$ cat src/rtl/sseg_scan_decoder_pkg.sv
// Shared seven-segment display definitions: bit order, blank anode value, active-low hex glyphs.
// Used by the banner drivers and the scan decoder.
package sseg_scan_decoder_pkg;

    localparam int NUM_DIGITS = 4;
    localparam int SEG_A      = 0;
    localparam int SEG_G      = 6;

    localparam logic [NUM_DIGITS-1:0] AN_BLANK = 4'b1111;
    localparam logic [7:0]            SSEG_OFF = 8'hFF;

    typedef enum logic [1:0] {
        SLOT_BLANK,
        SLOT_ONE,
        SLOT_MULTI
    } slot_e;

    typedef enum logic [1:0] {
        ST_IDLE,
        ST_SETTLE,
        ST_HELD
    } state_e;

    typedef struct packed {
        logic [NUM_DIGITS-1:0] an;
        logic [7:0]            sseg;
    } sample_t;

    // Active-low {g,f,e,d,c,b,a} pattern for a hex value.
    function automatic logic [6:0] glyph(input logic [3:0] v);
        logic [6:0] g;
        case (v)
            4'h0: g = 7'h40;
            4'h1: g = 7'h79;
            4'h2: g = 7'h24;
            4'h3: g = 7'h30;
            4'h4: g = 7'h19;
            4'h5: g = 7'h12;
            4'h6: g = 7'h02;
            4'h7: g = 7'h78;
            4'h8: g = 7'h00;
            4'h9: g = 7'h10;
            4'hA: g = 7'h08;
            4'hB: g = 7'h03;
            4'hC: g = 7'h46;
            4'hD: g = 7'h21;
            4'hE: g = 7'h06;
            default: g = 7'h0E;
        endcase
        return g;
    endfunction

    function automatic slot_e classify(input logic [NUM_DIGITS-1:0] an);
        int zeros;
        zeros = 0;
        for (int i = 0; i < NUM_DIGITS; i++)
            if (!an[i]) zeros++;
        if (zeros == 0)      return SLOT_BLANK;
        else if (zeros == 1) return SLOT_ONE;
        else                 return SLOT_MULTI;
    endfunction

    // Position of the low anode; only meaningful for a SLOT_ONE sample.
    function automatic logic [1:0] digit_idx(input logic [NUM_DIGITS-1:0] an);
        logic [1:0] idx;
        idx = 2'd0;
        for (int i = 0; i < NUM_DIGITS; i++)
            if (!an[i]) idx = 2'(i);
        return idx;
    endfunction

endpackage

$ cat src/rtl/sseg_scan_decoder_glyph_decode.sv
// Combinational 7-segment pattern to hex nibble lookup; ok is low for non-glyph patterns.
module sseg_glyph_decode
    import sseg_scan_decoder_pkg::*;
(
    input  logic [6:0] pat,
    output logic       ok,
    output logic [3:0] nib
);

    always_comb begin
        ok  = 1'b0;
        nib = 4'h0;
        for (int v = 0; v < 16; v++) begin
            if (pat == glyph(4'(v))) begin
                ok  = 1'b1;
                nib = 4'(v);
            end
        end
    end

endmodule

$ cat src/rtl/sseg_scan_decoder.sv
// Monitors a multiplexed 4-digit seven-segment bus, debounces each digit slot and
// reassembles complete frames of raw patterns plus decoded hex values.
module sseg_scan_decoder
    import sseg_scan_decoder_pkg::*;
#(
    parameter int STABLE_CYCLES  = 4,
    parameter int TIMEOUT_CYCLES = 1_000_000
) (
    input  logic        clk,
    input  logic        reset,
    input  logic [3:0]  an,
    input  logic [7:0]  sseg,
    output logic [31:0] frame_seg,
    output logic [15:0] frame_hex,
    output logic [3:0]  glyph_ok,
    output logic        frame_valid,
    output logic        frame_changed,
    output logic        overlap_err,
    output logic        stale
);

    localparam int CW = $clog2(STABLE_CYCLES + 1);
    localparam int TW = $clog2(TIMEOUT_CYCLES + 1);
    localparam logic [CW-1:0] STABLE_C  = CW'(STABLE_CYCLES);
    localparam logic [TW-1:0] TIMEOUT_C = TW'(TIMEOUT_CYCLES);

    logic [3:0]        an_r;
    logic [7:0]        sseg_r;
    sample_t           cur, smp_ref, smp_ref_d;
    slot_e             slot;
    state_e            state, state_d;
    logic [CW-1:0]     cnt, cnt_d;
    logic              latch, latch_q, complete;
    logic [3:0]        seen;
    logic [3:0][7:0]   work;
    logic [3:0][3:0]   dec_hex;
    logic [3:0]        dec_ok;
    logic [TW-1:0]     tcnt;

    assign cur  = '{an: an_r, sseg: sseg_r};
    assign slot = classify(an_r);

    always_comb begin
        state_d   = state;
        cnt_d     = cnt;
        smp_ref_d = smp_ref;
        latch     = 1'b0;
        case (state)
            ST_IDLE: begin
                if (slot == SLOT_ONE) begin
                    state_d   = ST_SETTLE;
                    cnt_d     = CW'(1);
                    smp_ref_d = cur;
                end
            end
            ST_SETTLE, ST_HELD: begin
                if (slot != SLOT_ONE) begin
                    state_d = ST_IDLE;
                    cnt_d   = '0;
                end else if (cur != smp_ref) begin
                    state_d   = ST_SETTLE;
                    cnt_d     = CW'(1);
                    smp_ref_d = cur;
                end else if (state == ST_SETTLE) begin
                    cnt_d = cnt + 1'b1;
                    if (cnt_d == STABLE_C) begin
                        latch   = 1'b1;
                        state_d = ST_HELD;
                    end
                end
            end
            default: begin
                state_d = ST_IDLE;
                cnt_d   = '0;
            end
        endcase
    end

    // Completion is checked one edge after the latch so outputs update together.
    assign complete = latch_q && (seen == 4'b1111);
    assign stale    = (tcnt == TIMEOUT_C);

    for (genvar i = 0; i < NUM_DIGITS; i++) begin : g_dec
        sseg_glyph_decode u_dec (
            .pat (work[i][SEG_G:SEG_A]),
            .ok  (dec_ok[i]),
            .nib (dec_hex[i])
        );
    end

    always_ff @(posedge clk) begin
        if (reset) begin
            an_r          <= AN_BLANK;
            sseg_r        <= SSEG_OFF;
            state         <= ST_IDLE;
            cnt           <= '0;
            smp_ref       <= '{an: AN_BLANK, sseg: SSEG_OFF};
            latch_q       <= 1'b0;
            seen          <= 4'b0;
            work          <= {NUM_DIGITS{SSEG_OFF}};
            frame_seg     <= 32'hFFFF_FFFF;
            frame_hex     <= 16'h0;
            glyph_ok      <= 4'h0;
            frame_valid   <= 1'b0;
            frame_changed <= 1'b0;
            overlap_err   <= 1'b0;
            tcnt          <= '0;
        end else begin
            an_r        <= an;
            sseg_r      <= sseg;
            state       <= state_d;
            cnt         <= cnt_d;
            smp_ref     <= smp_ref_d;
            latch_q     <= latch;
            overlap_err <= (slot == SLOT_MULTI);
            if (latch)
                work[digit_idx(an_r)] <= sseg_r;
            seen          <= (complete ? 4'b0 : seen) | (latch ? ~an_r : 4'b0);
            frame_valid   <= complete;
            frame_changed <= complete && (work != frame_seg);
            if (complete) begin
                frame_seg <= work;
                frame_hex <= dec_hex;
                glyph_ok  <= dec_ok;
            end
            if (complete)
                tcnt <= '0;
            else if (tcnt != TIMEOUT_C)
                tcnt <= tcnt + 1'b1;
        end
    end

endmodule
$ cat config.mk
export PLATFORM = asap7
export DESIGN_NAME = sseg_scan_decoder
export DESIGN_NICKNAME = d
export VERILOG_FILES = /design/src/rtl/sseg_scan_decoder_pkg.sv /design/src/rtl/sseg_scan_decoder_glyph_decode.sv /design/src/rtl/sseg_scan_decoder.sv
export SDC_FILE = /design/constraint.sdc
export NUM_CORES = 1
export LEC_CHECK = 0
export BUFFER_PORTS_ARGS = -buffer_cell BUFx2_ASAP7_75t_R
export CAP_MARGIN = 20
export CORE_UTILIZATION = 45
export CORNER = TC
export CTS_CLUSTER_DIAMETER = 8
export DETAILED_ROUTE_END_ITERATION = 16
export PLACE_DENSITY = 0.76
export SYNTH_ARGS = -nofsm -noshare
export SYNTH_HDL_FRONTEND = slang
export SYNTH_SLANG_ARGS = --single-unit
$ cat constraint.sdc
# times in ps, capacitances in fF
create_clock -name clk -period 500 [get_ports clk]
set_input_delay 0 -clock clk [delete_from_list [all_inputs] [get_ports clk]]
set_output_delay 0 -clock clk [all_outputs]
set_load 0.5 [all_outputs]
; Yosys cells after proc, flatten, opt, wreduce, memory -nomap -nowiden
; Cells that the tools add are included.
[word_totals]
regBits = 141
input_bits = 14
word_cells = 280
output_inout_bits = 56
[op_classes]
muxes = 160
n_lt_le_gt_ge = 2
n_reduce_logical = 15
n_eq_ne = 77
addsub = 5
bitwise = 2
[ops]
columns = op, count
row1 = $mux W4, 34
row2 = $eq A7 B7 Y1 const B, 16
row3 = $add A32 B2 Y32 const B, 3
row4 = $mux W32, 3
row5 = $eq A7 B5 Y1 const B, 12
row6 = $eq A7 B6 Y1 const B, 12
row7 = $mux W1, 75
row8 = $mux W3, 20
row9 = $eq A7 B2 Y1 const B, 8
row10 = $eq A7 B4 Y1 const B, 8
row11 = $mux W2, 19
row12 = $mux W12, 3
row13 = $bwmux W32, 1
row14 = $eq A32 B2 Y1 const B, 1
row15 = $logic_not A32 Y1, 1
row16 = $ne A32 B32 Y1, 1
row17 = $eq A7 B3 Y1 const B, 4
row18 = $logic_not A7 Y1, 4
row19 = $pmux W12 S2, 1
row20 = $add A20 B1 Y20 const B, 1
row21 = $eq A20 B20 Y1 const B, 1
row22 = $ne A20 B20 Y1 const B, 1
row23 = $demux W8 S2, 1
row24 = $ne A12 B12 Y1, 1
row25 = 22 further kinds, 30

; Logic depth before layout (Yosys ltp)
; Gate-level depths: netlist of run 1.
[logic_depth]
word_depth = 20
depth_mapped = 8
mapped_depth_nobuf = 6

; By module
; From an unflattened synthesis of run 1, not the netlist that was laid out.
[unflattened]
cells_unflattened = 1000
hier_area_um2 = 120.285
[modules_own_cells]
columns = mod, cells_each, area_per_inst_um2, n_inst, seq_area_each_um2
row1 = sseg_scan_decoder, 776, 100.106, 1, 41.116
row2 = sseg_glyph_decode, 56, 5.045, 4, 0.000

; Worst setup path before layout of run 1
; Ideal clock, no wire load.
[synth_timing]
path_type = reg-to-reg
startpoint = register tcnt[0]
endpoint = register tcnt[19]
setup_ps = 14.8
path_stages_with_launch = 8
t_required_ps = 485.2
slack_ps = 152.8
synth_period_minus_slack_ps = 347.2
t_arrival_ps = 332.4
path_buffers = 1
path_cell_list = DFFHQNx1 -> OR5x1 -> OR4x1 -> BUFx3 -> OR4x1 -> OR3x1 -> XOR2x2 -> AND2x4
[synth_via]
elab_chain_len = 1
elab_cells_between_ends = 2
classes_between = add/sub (1) / eq/ne (1)
[synth_lines]
columns = item, line
row1 = "start, declared", sseg_scan_decoder.sv:38  ; logic [TW-1:0] tcnt;
row2 = "start signal, assigned", sseg_scan_decoder.sv:129  ; tcnt <= tcnt + 1'b1;
row3 = $add A20 B1 Y20 / $ne A20 B20 Y1 (equally long branches), "sseg_scan_decoder.sv:129, sseg_scan_decoder.sv:128"
; Several ways; a longest one is shown, not always the timed one.
; A chain may end at the register's enable or synchronous reset.

; Worst setup path in the final report of run 1
[layout_timing]
startpoint = register seen[3]
endpoint = register frame_hex[12]
[layout_via]
elab_chain_len = 2
[layout_lines]
columns = item, line
row1 = "start, declared", sseg_scan_decoder.sv:34  ; logic [3:0] seen;
row2 = "start signal, assigned", sseg_scan_decoder.sv:118  ; seen <= (complete ? 4'b0 : seen) | (latch ? ~an_r : 4'b0);
row3 = $eq A4 B4 Y1, sseg_scan_decoder.sv:80  ; assign complete = latch_q && (seen == 4'b1111);
row4 = $logic_and A1 B1 Y1, sseg_scan_decoder.sv:80
row5 = "end signal, assigned", sseg_scan_decoder.sv:123  ; frame_hex <= dec_hex;
row6 = "end, declared", sseg_scan_decoder.sv:14  ; output logic [15:0] frame_hex,
; Every way passes these cells.

==> flow_metrics.py, run 1 <==
metrics = {
    "synthesis": {
        "syn_inst": 940,
        "ys_seq_elements": 141,
        "ys_types": 34,
        "async_flop_share_pct": 0,
        "syn_nets": 954,
        "yosysSeqAreaShare_pct": 36.2,
        "yosys_warnings": 1,
        "postSynthAreaPerCell_sq_um": 0.121,
        "synth_ff_type": "DFFHQNx1",
        "synthesis.area_sq_um": 113,
    },
    "power": {
        "powerDensity_nw_per_um2": 6050,
        "peakVddDrop_v": 0.00268,
        "leakage_uw": 0.125,
    },
    "clocking": {
        "cts_buffer_depth": 2,
        "path_clk_slew_ps": 16,
        "clockRootBuffer": "BUFx4",
        "cts_inserted_buffers": 17,
        "clock_latency_ps": 85,
        "ctsHtreeMaxLevel": 4,
        "cts_num_sinks": 141,
        "cts_tree": "done",
    },
    "grt": {
        "gr-usage-m4_pct": 2.18,
        "grt_first_pass_wirelength_mm": 3.63,
        "grt_usage_pct": 8.60,
        "gr-usage-m3_pct": 17.1,
        "grt_pass1_vias": 7462,
        "busiest_layer": "M2",
        "use_m2_pct": 20.9,
        "grt_start_max_net_pins": 86,
        "overflow": 0,
    },
    "setup_path": {
        "cp-start-kind": "flip-flop",
        "critPathTopFamily": "simple AND/OR/NAND/NOR gates",
        "timing.critical_path.buf_inv": 1,
        "cp-startpoint": "seen[3]$_SDFF_PP0_",
        "r2r-start": "seen[3]$_SDFF_PP0_",
        "required_ps": 578,
        "timing.critical_path.fanout_max": 26,
        "critPathCaptureType": "flip-flop",
        "worstPathCellList": "OR4x1 > BUFx3 > OR2x2 > AND2x2 > AO32x1",
        "worstPathArrival_ps": 454,
        "slowest_delay_ps": 76,
        "critPathKind": "flip-flop to flip-flop",
        "crit_slowest_cell": "AND2x2",
    },
    "floorplan": {
        "start_util_pct": 45.8,
        "die_w_um": 17.9,
        "die-area_sq_um": 320,
        "core_sq_um": 248,
        "pin_count": 70,
        "num_rows": 58,
        "die_h_um": 17.9,
    },
    "final_layout": {
        "layout.nets": 1024,
        "drive_above_1_share_pct": 27.9,
        "final_cell_mix": "DFFHQNx1, NAND2x1, BUFx2",
        "n_antenna_cell": 0,
        "layout_commonest_cell": "DFFHQNx1",
        "fin_area_sq_um": 127,
        "syn_to_final_growth_pct": 12.3,
    },
    "route": {
        "dr_total_vias": 8276,
        "vias_per_cell": 7.27,
        "routedWlPerCell_um": 2.02,
        "first_pass_iters": 4,
        "drt-initial-drc-count": 191,
        "ant_nets": 0,
        "drcViolationCount": 0,
        "wirelength_mm": 2.30,
        "wl_m2_um": 931,
        "wl_m4_um": 207,
        "wl_m3_mm": 1.12,
    },
    "sta": {
        "min_period_ps": 376,
        "finalSetupViolCount": 0,
        "slew_headroom_pct": 24.7,
        "finClkSkew_ps": 6.14,
        "worstMarginPinSlew_ps": 241,
        "rsz0062_at_grt": "no",
        "final-hold-violation-count": 0,
        "min_period_over_period_pct": 75.2,
        "holdWs_ps": 4.07,
        "max_freq_mhz": 2660,
        "slew_violations": 0,
        "finalSetupTns_ps": 0,
    },
    "placed_design": {
        "dp_hpwl_mm": 1.62,
        "place.gp.congestion": 0.561,
        "numPortBuffers": 69,
        "dpl-instance-area_sq_um": 117,
    },
    "min_path": {
        "worstHoldStart": "reset",
        "min_path_type": "primary input to flip-flop",
    },
    "run": {
        "max_cap_violations": 0,
    },
    "outcome": {
        "outcome": "completed",
    },
}
[per-layer routing]
layer	part of all wire, %	up-vias
M6	0	0
M1	-	3311
M4	9.0	59
M3	49	484
M5	1.6	0
M7	0	-
M2	40	4422
[worst register-to-register path, stage delays in order, from the launching register on]
cell and delay (ps):
DFFHQNx1 56, OR4x1 60, BUFx3 48, OR2x2 76
AND2x2 80, AO32x1 51
[flip-flops by register name (all words and copies together) (netlist names)]
| signal | cells |
|---|---|
| state | 2 |
| cnt | 3 |
| sseg_r | 8 |
| latch_q | 1 |
| an_r | 4 |
| frame_valid | 1 |
| work | 32 |
| tcnt | 20 |
| frame_hex | 16 |
| seen | 4 |
| smp_ref | 12 |
| glyph_ok | 4 |
| frame_changed | 1 |
| frame_seg | 32 |
| overlap_err | 1 |
[worst paths after layout]
check        cells past startpoint                    endpoint  slack (ps)
max                              5  frame_hex[12]$_SDFFE_PP0P_         124
max reg2reg                      5  frame_hex[12]$_SDFFE_PP0P_         124
min reg2reg                      1    glyph_ok[3]$_SDFFE_PP0P_          51
min                              5   frame_seg[2]$_SDFFE_PP1P_           4
[final cells by class]
type	instances	area (sq um)
clock inverter	10	1.63
multi-input combinational	615	62.0
inverter	109	4.77
sequential	141	41.1
clock buffer	22	5.19
timing repair buffer	126	9.26
tap	116	3.38
fill	1193	120
[per-stage QoR]
stage               total power (uW)  cells  utilization [%]  setup WS, ps
floorplan                        388    940                -           153
global placement                 390   1055             47.1           130
detailed placement               391   1055             47.1           129
CTS                              772   1139             51.4           124
global route                     786   1139             51.4           113
finish                           771   1139             51.4           124
[cell usage after synthesis (17+ instances only)]
| library cell | number | area (sq um) |
|---|---|---|
| BUFx2 | 70 | 5.10 |
| OR4x1 | 20 | 2.04 |
| NOR2x1 | 17 | 1.49 |
| OAI21x1 | 22 | 2.57 |
| XOR2x2 | 38 | 6.09 |
| AND3x1 | 38 | 3.32 |
| AO21x1 | 102 | 8.92 |
| INVx1 | 109 | 4.77 |
| OR3x1 | 81 | 7.09 |
| DFFHQNx1 | 141 | 41.1 |
| OA21x2 | 18 | 1.84 |
| NAND2x1 | 133 | 11.6 |
| AND2x2 | 24 | 2.10 |
| AND4x1 | 20 | 2.04 |
| OR2x2 | 24 | 2.10 |
[report_power, final]
group | switching [uW] | internal [uW]
clock network | 152 | 233
logic | 19.6 | 20.5
registers | 7.47 | 339
[repair_timing]
action / 4_1_cts / 5_1_grt
setup buffers: 0 / 0
resized for setup: 0 / 0
hold buffers: 52 / 0
hold endpoints to repair: 21 / 0
[cells by family after synthesis]
kind of cell	synth area share (%)
and+or+nand+nor	31.8
AOI/OAI and AO/OA	17.0
buffers and inverters	9.09
DFF	36.2
xor gates and xnor gates	5.65
adders and majority gates	0.231
Note: power is estimated with default switching activity, not from simulation.
==> run 2, diff against run 1 <==
Clock period 500 ps to 360 ps, I/O delays scaled along.
==> run 2 against run 1 <==
  * Die area unchanged
  * Clock power is 40% higher
  * Setup slack worse by 100 ps
  * Maximum frequency increased by 11%
  * Global-route usage rose by 0.28 points
  * Sequential share of layout area is 0.77 points lower
  * Critical path depth up 1
  * First-iteration DRC count down 27%
  * Utilization grew 1.3 points
  * Non-clock buffer count rose by 33
  * Flip-flop and latch count unchanged
==> flow_metrics.py, run 2 (synthesis gave the netlist of run 1 again) <==
metrics = {
    "outcome": {
        "outcome": "completed",
    },
    "min_path": {
        "min_path_type": "primary input to flip-flop",
    },
    "placed_design": {
        "numPortBuffers": 69,
        "dp_hpwl_mm": 1.67,
        "place.gp.congestion": 0.568,
        "place_inst": 1083,
    },
    "floorplan": {
        "die-area_sq_um": 320,
        "die_w_um": 17.9,
        "start_util_pct": 45.8,
        "num_rows": 58,
        "pin_count": 70,
        "core_sq_um": 248,
        "die_h_um": 17.9,
    },
    "clocking": {
        "ctsResizeCount": 0,
        "cts_inserted_buffers": 17,
        "path_clk_slew_ps": 18,
        "ctsHtreeMaxLevel": 4,
        "clock_latency_ps": 87,
        "cts_tree": "done",
        "clockRootBuffer": "BUFx4",
        "cts_num_sinks": 141,
        "cts_buffer_depth": 2,
    },
    "grt": {
        "busiest_layer": "M2",
        "grt_usage_pct": 8.88,
        "grt_pass1_vias": 7533,
        "grt_start_max_net_pins": 41,
        "overflow": 0,
        "gr-usage-m4_pct": 2.42,
        "gr-usage-m3_pct": 17.6,
        "grt_first_pass_wirelength_mm": 3.73,
        "use_m2_pct": 21.4,
    },
    "setup_path": {
        "critPathCaptureType": "flip-flop",
        "timing.critical_path.fanout_max": 8,
        "timing.critical_path.buf_inv": 0,
        "required_ps": 430,
        "cp-start-kind": "flip-flop",
        "worstPathArrival_ps": 410,
        "crit_slowest_cell": "OR5x1",
        "worstPathCellList": "XOR2x2 > OR4x1 > OR3x1 > OR5x1 > NAND2x1 > AO21x1",
        "critPathKind": "flip-flop to flip-flop",
        "slowest_delay_ps": 86,
        "critPathTopFamily": "simple AND/OR/NAND/NOR gates",
    },
    "final_layout": {
        "layout_commonest_cell": "DFFHQNx1",
        "reg_top3": "frame_seg (32), work (32), tcnt (20)",
        "layout.nets": 1057,
        "drive_above_1_share_pct": 30.1,
        "syn_to_final_growth_pct": 15.0,
        "n_antenna_cell": 0,
        "finalNonFillerCells": 1172,
        "final_cell_mix": "DFFHQNx1, NAND2x1, BUFx2",
    },
    "sta": {
        "rsz0062_at_grt": "no",
        "final-hold-violation-count": 0,
        "max_freq_mhz": 2940,
        "worstMarginPinSlew_ps": 131,
        "slew_headroom_pct": 59.0,
        "finalSetupTns_ps": 0,
        "min_period_over_period_pct": 94.5,
        "finClkSkew_ps": 7.89,
        "min_period_ps": 340,
        "slew_violations": 0,
        "finalSetupViolCount": 0,
    },
    "run": {
        "max_cap_violations": 0,
    },
    "route": {
        "dr_total_vias": 8506,
        "drt-initial-drc-count": 139,
        "ant_nets": 0,
        "routedWlPerCell_um": 2.01,
        "drcViolationCount": 0,
        "wirelength_mm": 2.35,
        "first_pass_iters": 4,
        "vias_per_cell": 7.26,
    },
    "power": {
        "peakVddDrop_v": 0.00484,
        "powerDensity_nw_per_um2": 8290,
        "leakage_uw": 0.130,
        "p_total_uw": 1080,
    },
}
run 2: worst paths after layout:
path	from	to	slack, ps	cells after the start
worst max-delay path	smp_ref[4]$_SDFFE_PP1P_	work[25]$_SDFFE_PP1P_	20	6
worst min register to register	glyph_ok[3]$_SDFFE_PP0P_	glyph_ok[3]$_SDFFE_PP0P_	52	1
worst min-delay path	an[2]	an_r[2]$_SDFF_PP1_	2	6
worst max register to register	smp_ref[4]$_SDFFE_PP1P_	work[25]$_SDFFE_PP1P_	20	6
run 2: per-stage QoR:
stage	util [%]	instance area (sq um)	hold WS, ps	worst slack (ps)
floorplan	-	113	10.1	12.8
global placement	48.1	119	26.4	29.6
detailed placement	48.1	119	26.5	22.9
CTS	52.6	130	0.0348	21.3
global route	52.7	131	0.222	10.2
finish	52.7	131	2.34	20.0
run 2: cell type report:
class	count	area (sq um)
Clock buffer	23	5.31
Clock inverter	9	1.76
Fill cell	1227	117
Inverter	109	4.77
Multi-Input combinational cell	615	62.0
Sequential cell	141	41.1
Tap cell	116	3.38
Timing Repair Buffer	159	12.1
run 2: tightest hold or removal path: cells and delay by family:
family / cells / cell delay, ps
simple gates: 1 / 21
buf+inv: 5 / 83
run 2: report_power, final:
part | switching [uW] | internal, uW | leakage (uW) | total (uW)
Clock | 211 | 328 | 0.00926 | 539
Combinational | 34.2 | 32.8 | 0.0900 | 67.0
Sequential | 5.47 | 470 | 0.0304 | 476
Total | 251 | 831 | 0.130 | 1080
run 2: metal layers:
metal,up-vias,wire length (um)
M1,3377,-
M2,4518,927
M3,554,1140
M4,57,237
M5,0,44
M6,0,0
M7,-,0
run 2: repair_timing:
item	CTS	global route
hold buffers	53	4
endpoints found under the hold margin	31	4
endpoints found under the setup margin	0	0
setup buffers	0	0
==> run 3, diff against run 2 <==
Settings changed: BUFFER_PORTS_ARGS -buffer_cell BUFx2_ASAP7_75t_R to not set, CAP_MARGIN 20 to 15, DONT_BUFFER_PORTS set to 1, PLACE_DENSITY 0.76 to 0.73.
==> run 3 against run 2 <==
  * Clock-buffer cell count stayed put
  * First-iteration DRC count increased by 40%
  * Cell area shrank 3.7%
  * Combinational power is 1% lower
  * Critical path type unchanged
  * Cell count down 5.3%
==> flow_metrics.py, run 3 (synthesis gave the netlist of run 1 again) <==
metrics = {
    "route": {
        "first_pass_iters": 4,
        "routedWlPerCell_um": 2.12,
        "drt-initial-drc-count": 194,
        "drcViolationCount": 0,
        "vias_per_cell": 7.42,
        "ant_nets": 0,
        "wirelength_mm": 2.35,
        "dr_total_vias": 8231,
    },
    "grt": {
        "overflow": 0,
        "grt_start_max_net_pins": 81,
        "grt_pass1_vias": 7343,
        "grt_first_pass_wirelength_mm": 3.69,
        "grt_usage_pct": 8.77,
    },
    "floorplan": {
        "start_util_pct": 45.8,
        "die-area_sq_um": 320,
        "pin_count": 70,
        "core_sq_um": 248,
        "die_w_um": 17.9,
        "num_rows": 58,
        "die_h_um": 17.9,
    },
    "clocking": {
        "cts_inserted_buffers": 17,
        "cts_buffer_depth": 2,
        "clock_latency_ps": 89,
        "ctsHtreeMaxLevel": 4,
        "path_clk_slew_ps": 17,
        "cts_num_sinks": 141,
        "cts_hold_buf": 65,
        "clockRootBuffer": "BUFx4",
        "cts_tree": "done",
        "cts_setup_buffers": 0,
    },
    "sta": {
        "min_period_over_period_pct": 94.3,
        "finClkSkew_ps": 7.25,
        "max_freq_mhz": 2950,
        "finalSetupTns_ps": 0,
        "min_period_ps": 339,
        "slew_violations": 0,
        "rsz0062_at_grt": "no",
        "final-hold-violation-count": 0,
        "worstMarginPinSlew_ps": 127,
        "slew_headroom_pct": 60.2,
        "finalSetupViolCount": 0,
        "holdWs_ps": 4.80,
    },
    "run": {
        "max_cap_violations": 0,
    },
    "setup_path": {
        "r2r-start": "smp_ref[9]$_SDFFE_PP1P_",
        "timing.critical_path.fanout_max": 8,
        "critPathKind": "flip-flop to flip-flop",
        "worstPathArrival_ps": 408,
        "reg2reg_slack_ps": 21,
        "critPathCaptureType": "flip-flop",
        "cp-start-kind": "flip-flop",
        "required_ps": 429,
        "ff2ff_path_depth": 6,
        "crit-reg2reg-capture": "work[28]$_SDFFE_PP1P_",
    },
    "final_layout": {
        "final_cell_mix": "DFFHQNx1, NAND2x1, INVx1",
        "final_util_pct": 50.7,
        "layout.nets": 995,
        "layout_commonest_cell": "DFFHQNx1",
        "nFillCells": 1235,
        "n_antenna_cell": 0,
        "syn_to_final_growth_pct": 10.7,
        "drive_above_1_share_pct": 25.8,
        "reg_top3": "frame_seg (32), work (32), tcnt (20)",
    },
    "power": {
        "peakVddDrop_v": 0.00413,
        "leakage_uw": 0.122,
        "powerDensity_nw_per_um2": 8560,
    },
    "placed_design": {
        "numPortBuffers": 0,
        "dp_hpwl_mm": 1.66,
        "place.gp.congestion": 0.556,
    },
    "outcome": {
        "outcome": "completed",
    },
    "min_path": {
        "worstHoldStart": "sseg[7]",
        "hold_end": "sseg_r[7]$_SDFF_PP1_",
        "holdPathStages": 6,
        "min_path_type": "primary input to flip-flop",
    },
}
[run 3: metal layers]
layer	vias to the layer above	track usage (%)	wire [um]
M7	-	0	0
M6	0	0	0
M5	0	1.90	45
M4	45	2.48	205
M3	450	17.5	1150
M2	4483	20.9	951
M1	3253	-	-
[run 3: metrics by stage]
step	instance area [sq um]	power, uW	std cells	worst slack (ps)
final	126	1080	1110	20.6
after global routing	126	1090	1110	9.50
after CTS	126	1080	1110	22.6
after detailed placement	114	540	1013	24.6
after global placement	114	540	1013	29.8
after floorplan	113	538	940	12.8
[run 3: layout make-up]
cell class                      instances  area (sq um)  area share, %
Tap cell                              116          3.38           2.69
Multi-Input combinational cell        615          62.0           49.4
Clock inverter                          9          1.39           1.10
Timing Repair Buffer                   97          7.76           6.17
Inverter                              109          4.77           3.79
Clock buffer                           23          5.21           4.14
Sequential cell                       141          41.1           32.7
[run 3: worst max path at each step]
stage	from	endpoint	slack, ps	depth (start not counted)
finish	smp_ref[9]$_SDFFE_PP1P_	work[28]$_SDFFE_PP1P_	21	6
global route	smp_ref[9]$_SDFFE_PP1P_	work[28]$_SDFFE_PP1P_	9	6
CTS	smp_ref[9]$_SDFFE_PP1P_	work[28]$_SDFFE_PP1P_	23	6
detailed placement	smp_ref[9]$_SDFFE_PP1P_	work[28]$_SDFFE_PP1P_	25	6
global placement	smp_ref[7]$_SDFFE_PP1P_	work[11]$_SDFFE_PP1P_	30	6
floorplan	tcnt[0]$_SDFFE_PP0P_	tcnt[19]$_SDFFE_PP0P_	13	7
[run 3: report_power, final]
part           internal [uW]  leakage (uW)  switching [uW]
logic                   32.3        0.0826            33.7
registers                470        0.0304            5.52
clock network            321       0.00916             213
total                    824         0.122             252
[run 3: critical path, stage by stage, from the launching register on]
cell and delay [ps]:
DFFHQNx1 61, XOR2x2 33, OR4x1 44, OR3x1 50, OR5x1 86, NAND2x1 26
AO21x1 21
